**config.mk**
```make
export PLATFORM = ihp-sg13g2
export DESIGN_NAME = moving_avg_filter_flat
export DESIGN_NICKNAME = d
export VERILOG_FILES = /design/src/rtl/moving_avg_filter_if.sv /design/src/rtl/moving_avg_filter.sv /design/src/flat_wrapper.sv
export SDC_FILE = /design/constraint.sdc
export NUM_CORES = 1
export LEC_CHECK = 0
export ABC_AREA = 1
export BUFFER_PORTS_ARGS = -buffer_cell sg13g2_buf_4
export CORE_AREA = 18 18 259 262
export CTS_CLUSTER_DIAMETER = 100
export DETAILED_ROUTE_END_ITERATION = 6
export DIE_AREA = 0 0 277 280
export HOLD_SLACK_MARGIN = 0.15
export PLACE_DENSITY_LB_ADDON = 0.2
export SYNTH_ARGS = -nofsm -noshare
export SYNTH_HDL_FRONTEND = slang
export SYNTH_SLANG_ARGS = --single-unit
```
**constraint.sdc**
```tcl
create_clock -name clk -period 4 [get_ports clk]
set_input_delay 0.6 -clock clk [delete_from_list [all_inputs] [get_ports clk]]
set_output_delay 0.6 -clock clk [all_outputs]
set_load 0.02 [all_outputs]
```
**src/rtl/moving_avg_filter_if.sv**
```systemverilog
// Sample stream interface for one channel of the moving-average smoother.
// The master supplies noisy samples; the slave returns the filtered stream.
interface moving_avg_filter_if #(
  parameter int DATA_W = 24
);
  logic                     clear;
  logic                     in_valid;
  logic signed [DATA_W-1:0] in_data;
  logic                     out_valid;
  logic signed [DATA_W-1:0] out_data;
  logic                     primed;

  modport master (
    output clear, in_valid, in_data,
    input  out_valid, out_data, primed
  );

  modport slave (
    input  clear, in_valid, in_data,
    output out_valid, out_data, primed
  );
endinterface

```
**src/rtl/moving_avg_filter.sv**
```systemverilog
// N-tap boxcar smoother: a running sum adds the newest sample and drops the
// oldest one from a circular history, and the output is sum >>> LOG2_N.
module moving_avg_filter #(
  parameter int DATA_W = 24,
  parameter int LOG2_N = 3
) (
  input  logic          clk,
  input  logic          reset_n,
  moving_avg_filter_if.slave bus
);
  localparam int N     = 1 << LOG2_N;
  localparam int ACC_W = DATA_W + LOG2_N;
  localparam logic [LOG2_N:0] FILL_FULL = (LOG2_N + 1)'(N);

  logic signed [DATA_W-1:0] hist_q [N];
  logic [N-1:0]             wr_en;
  logic [LOG2_N-1:0]        wptr_q, wptr_d;
  logic [LOG2_N:0]          fill_q, fill_d;
  logic signed [ACC_W-1:0]  acc_q, acc_d, acc_sum;
  logic signed [ACC_W-1:0]  new_ext, old_ext;
  logic signed [DATA_W-1:0] oldest;
  logic signed [DATA_W-1:0] out_data_q, out_data_d;
  logic                     out_valid_q, out_valid_d;
  logic                     primed_q, primed_d;
  logic                     accept;

  assign accept  = bus.in_valid & ~bus.clear;
  assign oldest  = hist_q[wptr_q];
  assign new_ext = {{LOG2_N{bus.in_data[DATA_W-1]}}, bus.in_data};
  assign old_ext = {{LOG2_N{oldest[DATA_W-1]}}, oldest};
  // ACC_W bits hold N full-scale samples, so this never wraps.
  assign acc_sum = acc_q + new_ext - old_ext;

  for (genvar gi = 0; gi < N; gi++) begin : g_wr_en
    assign wr_en[gi] = accept && (wptr_q == LOG2_N'(gi));
  end

  always_comb begin
    acc_d       = acc_q;
    wptr_d      = wptr_q;
    fill_d      = fill_q;
    out_data_d  = out_data_q;
    out_valid_d = 1'b0;
    primed_d    = primed_q;
    if (bus.clear) begin
      acc_d    = '0;
      wptr_d   = '0;
      fill_d   = '0;
      primed_d = 1'b0;
    end else if (bus.in_valid) begin
      acc_d       = acc_sum;
      wptr_d      = wptr_q + 1'b1;
      fill_d      = (fill_q == FILL_FULL) ? fill_q : fill_q + 1'b1;
      // Dropping the low LOG2_N bits is an arithmetic shift, i.e. floor.
      out_data_d  = acc_sum[ACC_W-1:LOG2_N];
      out_valid_d = 1'b1;
      primed_d    = (fill_d == FILL_FULL);
    end
  end

  always_ff @(posedge clk or negedge reset_n) begin
    if (!reset_n) begin
      for (int i = 0; i < N; i++) hist_q[i] <= '0;
    end else begin
      for (int i = 0; i < N; i++) begin
        if (bus.clear)    hist_q[i] <= '0;
        else if (wr_en[i]) hist_q[i] <= bus.in_data;
      end
    end
  end

  always_ff @(posedge clk or negedge reset_n) begin
    if (!reset_n) begin
      acc_q       <= '0;
      wptr_q      <= '0;
      fill_q      <= '0;
      out_data_q  <= '0;
      out_valid_q <= 1'b0;
      primed_q    <= 1'b0;
    end else begin
      acc_q       <= acc_d;
      wptr_q      <= wptr_d;
      fill_q      <= fill_d;
      out_data_q  <= out_data_d;
      out_valid_q <= out_valid_d;
      primed_q    <= primed_d;
    end
  end

  assign bus.out_valid = out_valid_q;
  assign bus.out_data  = out_data_q;
  assign bus.primed    = primed_q;
endmodule

```
**src/flat_wrapper.sv**
```systemverilog
// flat-port wrapper written by rule: the top's interface ports become plain ports
module moving_avg_filter_flat 
#(
  parameter int DATA_W = 24,
  parameter int LOG2_N = 3
)
  (clk, reset_n, bus_clear, bus_in_valid, bus_in_data, bus_out_valid, bus_out_data, bus_primed);
  moving_avg_filter_if #(.DATA_W(DATA_W)) bus_i ();
  input  logic clk;
  input  logic reset_n;
  input wire logic [$bits(bus_i.clear)-1:0] bus_clear;
  input wire logic [$bits(bus_i.in_valid)-1:0] bus_in_valid;
  input wire logic [$bits(bus_i.in_data)-1:0] bus_in_data;
  output wire logic [$bits(bus_i.out_valid)-1:0] bus_out_valid;
  output wire logic [$bits(bus_i.out_data)-1:0] bus_out_data;
  output wire logic [$bits(bus_i.primed)-1:0] bus_primed;
  assign bus_i.clear = bus_clear;
  assign bus_i.in_valid = bus_in_valid;
  assign bus_i.in_data = bus_in_data;
  assign bus_out_valid = bus_i.out_valid;
  assign bus_out_data = bus_i.out_data;
  assign bus_primed = bus_i.primed;
  moving_avg_filter #(.DATA_W(DATA_W), .LOG2_N(LOG2_N)) u_core (.clk(clk), .reset_n(reset_n), .bus(bus_i));
endmodule
```
# Word level (Yosys, flattened, before mapping)
# Index checks and enable logic that the tools add are counted.
totals:
  output_inout_bits: 26
  reg_bits: 252
  in_bits: 28
  word_cells: 80
op_classes:
  order_cmp: 1
  bitwise: 3
  eq_ne: 9
  addsub: 4
  mux: 30
  n_reduce_logical: 19
ops:
  columns: ["cell", "n"]
  rows:
  - ["$mux 24", 18]
  - ["$bmux 24 s3", 1]
  - ["$mux 27", 2]
  - ["$add 27x24->27", 1]
  - ["$sub 27x24->27", 1]
  - ["$reduce_bool 2->1", 9]
  - ["$eq 3x3->1 const B", 4]
  - ["$mux 4", 3]
  - ["$eq 4x4->1 const B", 2]
  - ["$logic_and 1x1->1", 8]
  - ["$eq 3x2->1 const B", 2]
  - ["$mux 3", 2]
  - ["$add 4x1->4 const B", 1]
  - ["$ge 4x4->1 const B", 1]
  - ["$mux 1", 4]
  - ["$not 3->4", 1]
  - ["$add 3x1->3 const B", 1]
  - ["$eq 3x1->1 const B", 1]
  - ["$logic_not 3->1", 1]
  - ["$reduce_and 2->1", 1]
  - ["$and 1x1->1", 1]
  - ["$not 1->1", 1]

# Logic depth before layout (Yosys ltp)
logic_depth:
  word_depth: 7
  mapped_depth: 38
  mapped_depth_nobuf: 37

# Worst setup path after synthesis
# Ideal clock, no wire load.
synth_path:
  path_kind: "input-to-reg"
  start: "input port bus_in_data[1]"
  end: "register u_core.acc_q[26]"
  n_path_buf: 0
  path_stages: 29
  setup_time_ps: 120
  arrival_time_ps: 2487
  setup_slack_ps: 1392
  path_cell_list: "inv_1 nand3_1 a21oi_1 inv_1 xnor2_1 nor2b_2 nand2_2 nand2_2 nand2_2 nand2_2 nand3_1 nand2_2 nand3_1 nand2_2 nand2_2 nand2_2 nand2_2 nand2_2 nand3_1 nand2_2 nand4_1 nand2_2 nand3_1 nand2_2 nand2_2 nand2_1 nand2_1 nand3_1 nand2_1"
synth_via:
  elab_chain_len: 4
synth_rtl:
  columns: ["item", "line", "rtl"]
  rows:
  - ["start, declared", "flat_wrapper.sv:13", "input wire logic [$bits(bus_i.in_data)-1:0] bus_in_data;"]
  - ["$add 27x24->27", "moving_avg_filter.sv:32", "assign acc_sum = acc_q + new_ext - old_ext;"]
  - ["$sub 27x24->27", "moving_avg_filter.sv:32", null]
  - ["$mux 27", "moving_avg_filter.sv:50", "end else if (bus.in_valid) begin"]
  - ["$mux 27", "moving_avg_filter.sv:45", "if (bus.clear) begin"]
  - ["end signal, assigned", "moving_avg_filter.sv:74", "acc_q <= '0;"]
  - ["end signal, assigned", "moving_avg_filter.sv:81", "acc_q <= acc_d;"]
  - ["end, declared", "moving_avg_filter.sv:19", "logic signed [ACC_W-1:0] acc_q, acc_d, acc_sum;"]
# No other way between the ends. The select of a mux whose other input is x is not followed.
# A chain may end at the register's enable or synchronous reset.

# Final worst setup path
layout_path:
  start: "register u_core.wptr_q[1]"
  end: "register u_core.acc_q[26]"
layout_via:
  elab_chain_len: 7
layout_rtl:
  columns: ["item", "line", "rtl"]
  rows:
  - ["start, declared", "moving_avg_filter.sv:17", "logic [LOG2_N-1:0] wptr_q, wptr_d;"]
  - ["start signal, assigned", "moving_avg_filter.sv:82", "wptr_q <= wptr_d;"]
  - ["$not 3->4 (not written as such)", "moving_avg_filter.sv:28", "assign oldest = hist_q[wptr_q];"]
  - ["$bmux 24 s3", "moving_avg_filter.sv:28", null]
  - ["$mux 24 (not written as such) (2 in a row)", "moving_avg_filter.sv:28", null]
  - ["$sub 27x24->27", "moving_avg_filter.sv:32", null]
  - ["$mux 27", "moving_avg_filter.sv:50", null]
  - ["$mux 27", "moving_avg_filter.sv:45", null]
# No other way between the ends. The select of a mux whose other input is x is not followed.

==> flow_metrics.py <==
metrics = {
    "worst_setup_path": {
        "cpMostUsedCell": "nand2_2",
        "endpoint_kind": "flip-flop",
        "cp_num_buf_inv": 3,
        "cp_slowest_cell": "buf_1",
        "critical_path_required_ns": 4.17,
        "cp_top_family": "simple AND/OR/NAND/NOR gates",
        "cp.arrival_ns": 3.54,
        "max_stage_delay_ns": 0.28,
        "cp_max_fo": 8,
        "crit_type": "flip-flop to flip-flop",
        "cp-start-kind": "flip-flop",
    },
    "route": {
        "dr_total_vias": 10319,
        "post_drt_wl_per_cell_um": 28.7,
        "drtPass1Iterations": 4,
        "dr.first_iter.drc_count": 444,
        "wirelength_mm": 46.3,
        "avgViaCountPerCell": 6.39,
        "post-route-drc-count": 0,
        "antenna_left": 0,
    },
    "place": {
        "port-buffer-count": 53,
        "place_hpwl_mm": 34.9,
        "routabilityCongestion": 0.452,
        "dp.cells": 1573,
        "placed_cell_area_um2": 24000,
    },
    "clock_tree": {
        "cts-buffers-inserted": 41,
        "root_buffer": "buf_8",
        "cts_tree": "built",
        "path_clk_slew_ns": 0.03,
        "cts_sinks": 252,
        "ctsHoldBuffers": 0,
        "insertion_delay_ns": 0.29,
        "clk_path_buf_depth": 3,
        "cts-resized-gates": 0,
        "htreeDepth": 3,
        "cts_setup_buffers": 0,
    },
    "logic_synthesis": {
        "yosysTopAreaCellShare": 0.538,
        "syn_inst": 1460,
        "syn_area_per_cell_um2": 15.7,
        "yosysWarnings": 1,
        "yosysTopAreaCell": "dfrbpq_1",
        "syn-num-nets": 1488,
        "synthTopCellsByCount": "268 x nand2_1, 252 x dfrbpq_1, 220 x o21ai_1",
        "yosysMostFrequentCell": "nand2_1",
        "post_synth_main_area_contributors": "dfrbpq_1 54%, o21ai_1 8.7%, nand2_1 8.5%",
        "ys_ff_latch": 252,
        "ys_dominant_reg_cell": "dfrbpq_1",
        "netlist_area_um2": 22900,
        "yosysUniqueCellTypes": 32,
        "yosysSeqAreaShare": 0.538,
    },
    "die": {
        "die_w_um": 277,
        "ios": 54,
        "fp.dieH_um": 280,
        "fp.dieArea_um2": 77600,
        "initial_core_util": 0.394,
        "nWellTaps": 0,
        "rows": 64,
        "coreArea_um2": 58200,
    },
    "sta": {
        "setup_tns_ns": 0,
        "setup_viol": 0,
        "fin_crit_ns": 3.37,
        "timing.slew.headroom": 0.762,
        "period_share": 0.842,
        "finalMaxSlewViolations": 0,
        "clock_skew_ns": 0.00890,
        "hold_ws_ns": 0.286,
        "drv_fanout": 0,
        "tightest_slew_ns": 0.597,
        "hold_viol": 0,
        "clock.fmax_mhz": 297,
        "rsz0062_at_grt": "no",
    },
    "grt": {
        "grt_pass1_wl_mm": 72.6,
        "antenna_found_initial": 0,
        "grt_max_degree": 9,
        "grt_usage": 0.0797,
        "grt_pass1_vias": 10858,
        "overflow": 0,
    },
    "power": {
        "p_leak_nw": 2170,
        "p_per_area_nw_per_um2": 338,
        "ir_drop_v": 0.0158,
    },
    "cells_and_area": {
        "drive_gt1_frac": 0.0854,
        "area_growth_pct": 11.9,
        "diodes": 0,
        "final-instance-count-excl-fill": 1615,
        "utilization": 0.441,
        "stdcell_area_um2": 25700,
        "final_nets": 1644,
    },
    "run_status": {
        "outcome": "complete, no violations",
    },
    "worst_hold_path": {
        "hold_class": "flip-flop to flip-flop",
    },
    "job": {
        "max_cap_viol_count": 0,
    },
}
-- layout by cell type (no fill, tap or decap), drive strengths merged --
cell,n
a21o,1
a21oi,109
a221oi,5
a22oi,64
and2,5
buf,232
dfrbpq,252
inv,123
mux2,24
nand2,295
nand2b,18
nand3,84
nand3b,5
nand4,5
nor2,97
nor2b,30
nor3,1
o21ai,220
or2,3
xnor2,39
xor2,3
-- flip-flops by register name (all words and copies together) (netlist names) --
name and flops:
u_core.acc_q 27, u_core.bus.out_data 24, u_core.bus.out_valid 1, u_core.bus.primed 1, u_core.fill_q 4, u_core.hist_q 192, u_core.wptr_q 3
-- final timing paths --
check / from / end / slack (ns) / cells after the start
min: u_core.hist_q[46]$_DFFE_PN0P_ / u_core.hist_q[46]$_DFFE_PN0P_ / 0.29 / 2
max in group asynchronous: reset_n / u_core.bus.out_data[20]$_DFFE_PN0P_ / 2.32 / 6
max reg2reg: u_core.wptr_q[1]$_DFFE_PN0P_ / u_core.acc_q[26]$_DFFE_PN0P_ / 0.63 / 31
min in group asynchronous: reset_n / u_core.hist_q[106]$_DFFE_PN0P_ / 0.54 / 1
max: u_core.wptr_q[1]$_DFFE_PN0P_ / u_core.acc_q[26]$_DFFE_PN0P_ / 0.63 / 31
min reg2reg: u_core.hist_q[46]$_DFFE_PN0P_ / u_core.hist_q[46]$_DFFE_PN0P_ / 0.29 / 2
-- tightest hold or removal path, stage by stage (launching register included) --
cell and delay [ns]:
dfrbpq_1 0.17, nand2_1 0.04, o21ai_1 0.04
-- per-stage QoR --
stage               worst slack, ns  total power, mW
floorplan                      1.39             5.98
global placement              0.632             6.61
detailed placement            0.607             6.63
CTS                           0.613             8.71
global route                  0.231             9.12
finish                        0.631             8.67
-- area by class of cell --
class                   instances  area [um^2]
repair buffers                191         1780
clock buffers                  41         1660
fillers                      3509        32500
clock inverters                 1         10.9
flip-flops and latches        252        12300
inverters                     122          695
multi-input cells            1008         9190
-- where the power goes --
part / switching, mW / internal, mW / total (mW)
clock network: 0.742 / 1.33 / 2.07
logic: 1.41 / 0.887 / 2.30
registers: 0.200 / 4.10 / 4.30
-- metal layers --
layer | wire length [um] | share of wire | up-vias | track usage
Metal5 | 0 | 0 | - | 0
Metal4 | 886 | 0.019 | 0 | 0.0000565
Metal3 | 22000 | 0.47 | 114 | 0.137
Metal2 | 23400 | 0.51 | 4829 | 0.187
Metal1 | - | - | 5376 | -
-- cells by family (layout without fill, tap and decap cells) --
logic type             count (synthesis)  in the layout  share of synthesized area
AND/OR/NAND/NOR                      543            543                      0.190
flip-flops                           252            252                      0.538
XOR/XNOR                              42             42                     0.0266
multiplexers                          24             24                     0.0190
buffers and inverters                200            355                     0.0617
AO/OA/AOI/OAI                        399            399                      0.165
No activity file was read; power rests on OpenSTA's default activity.
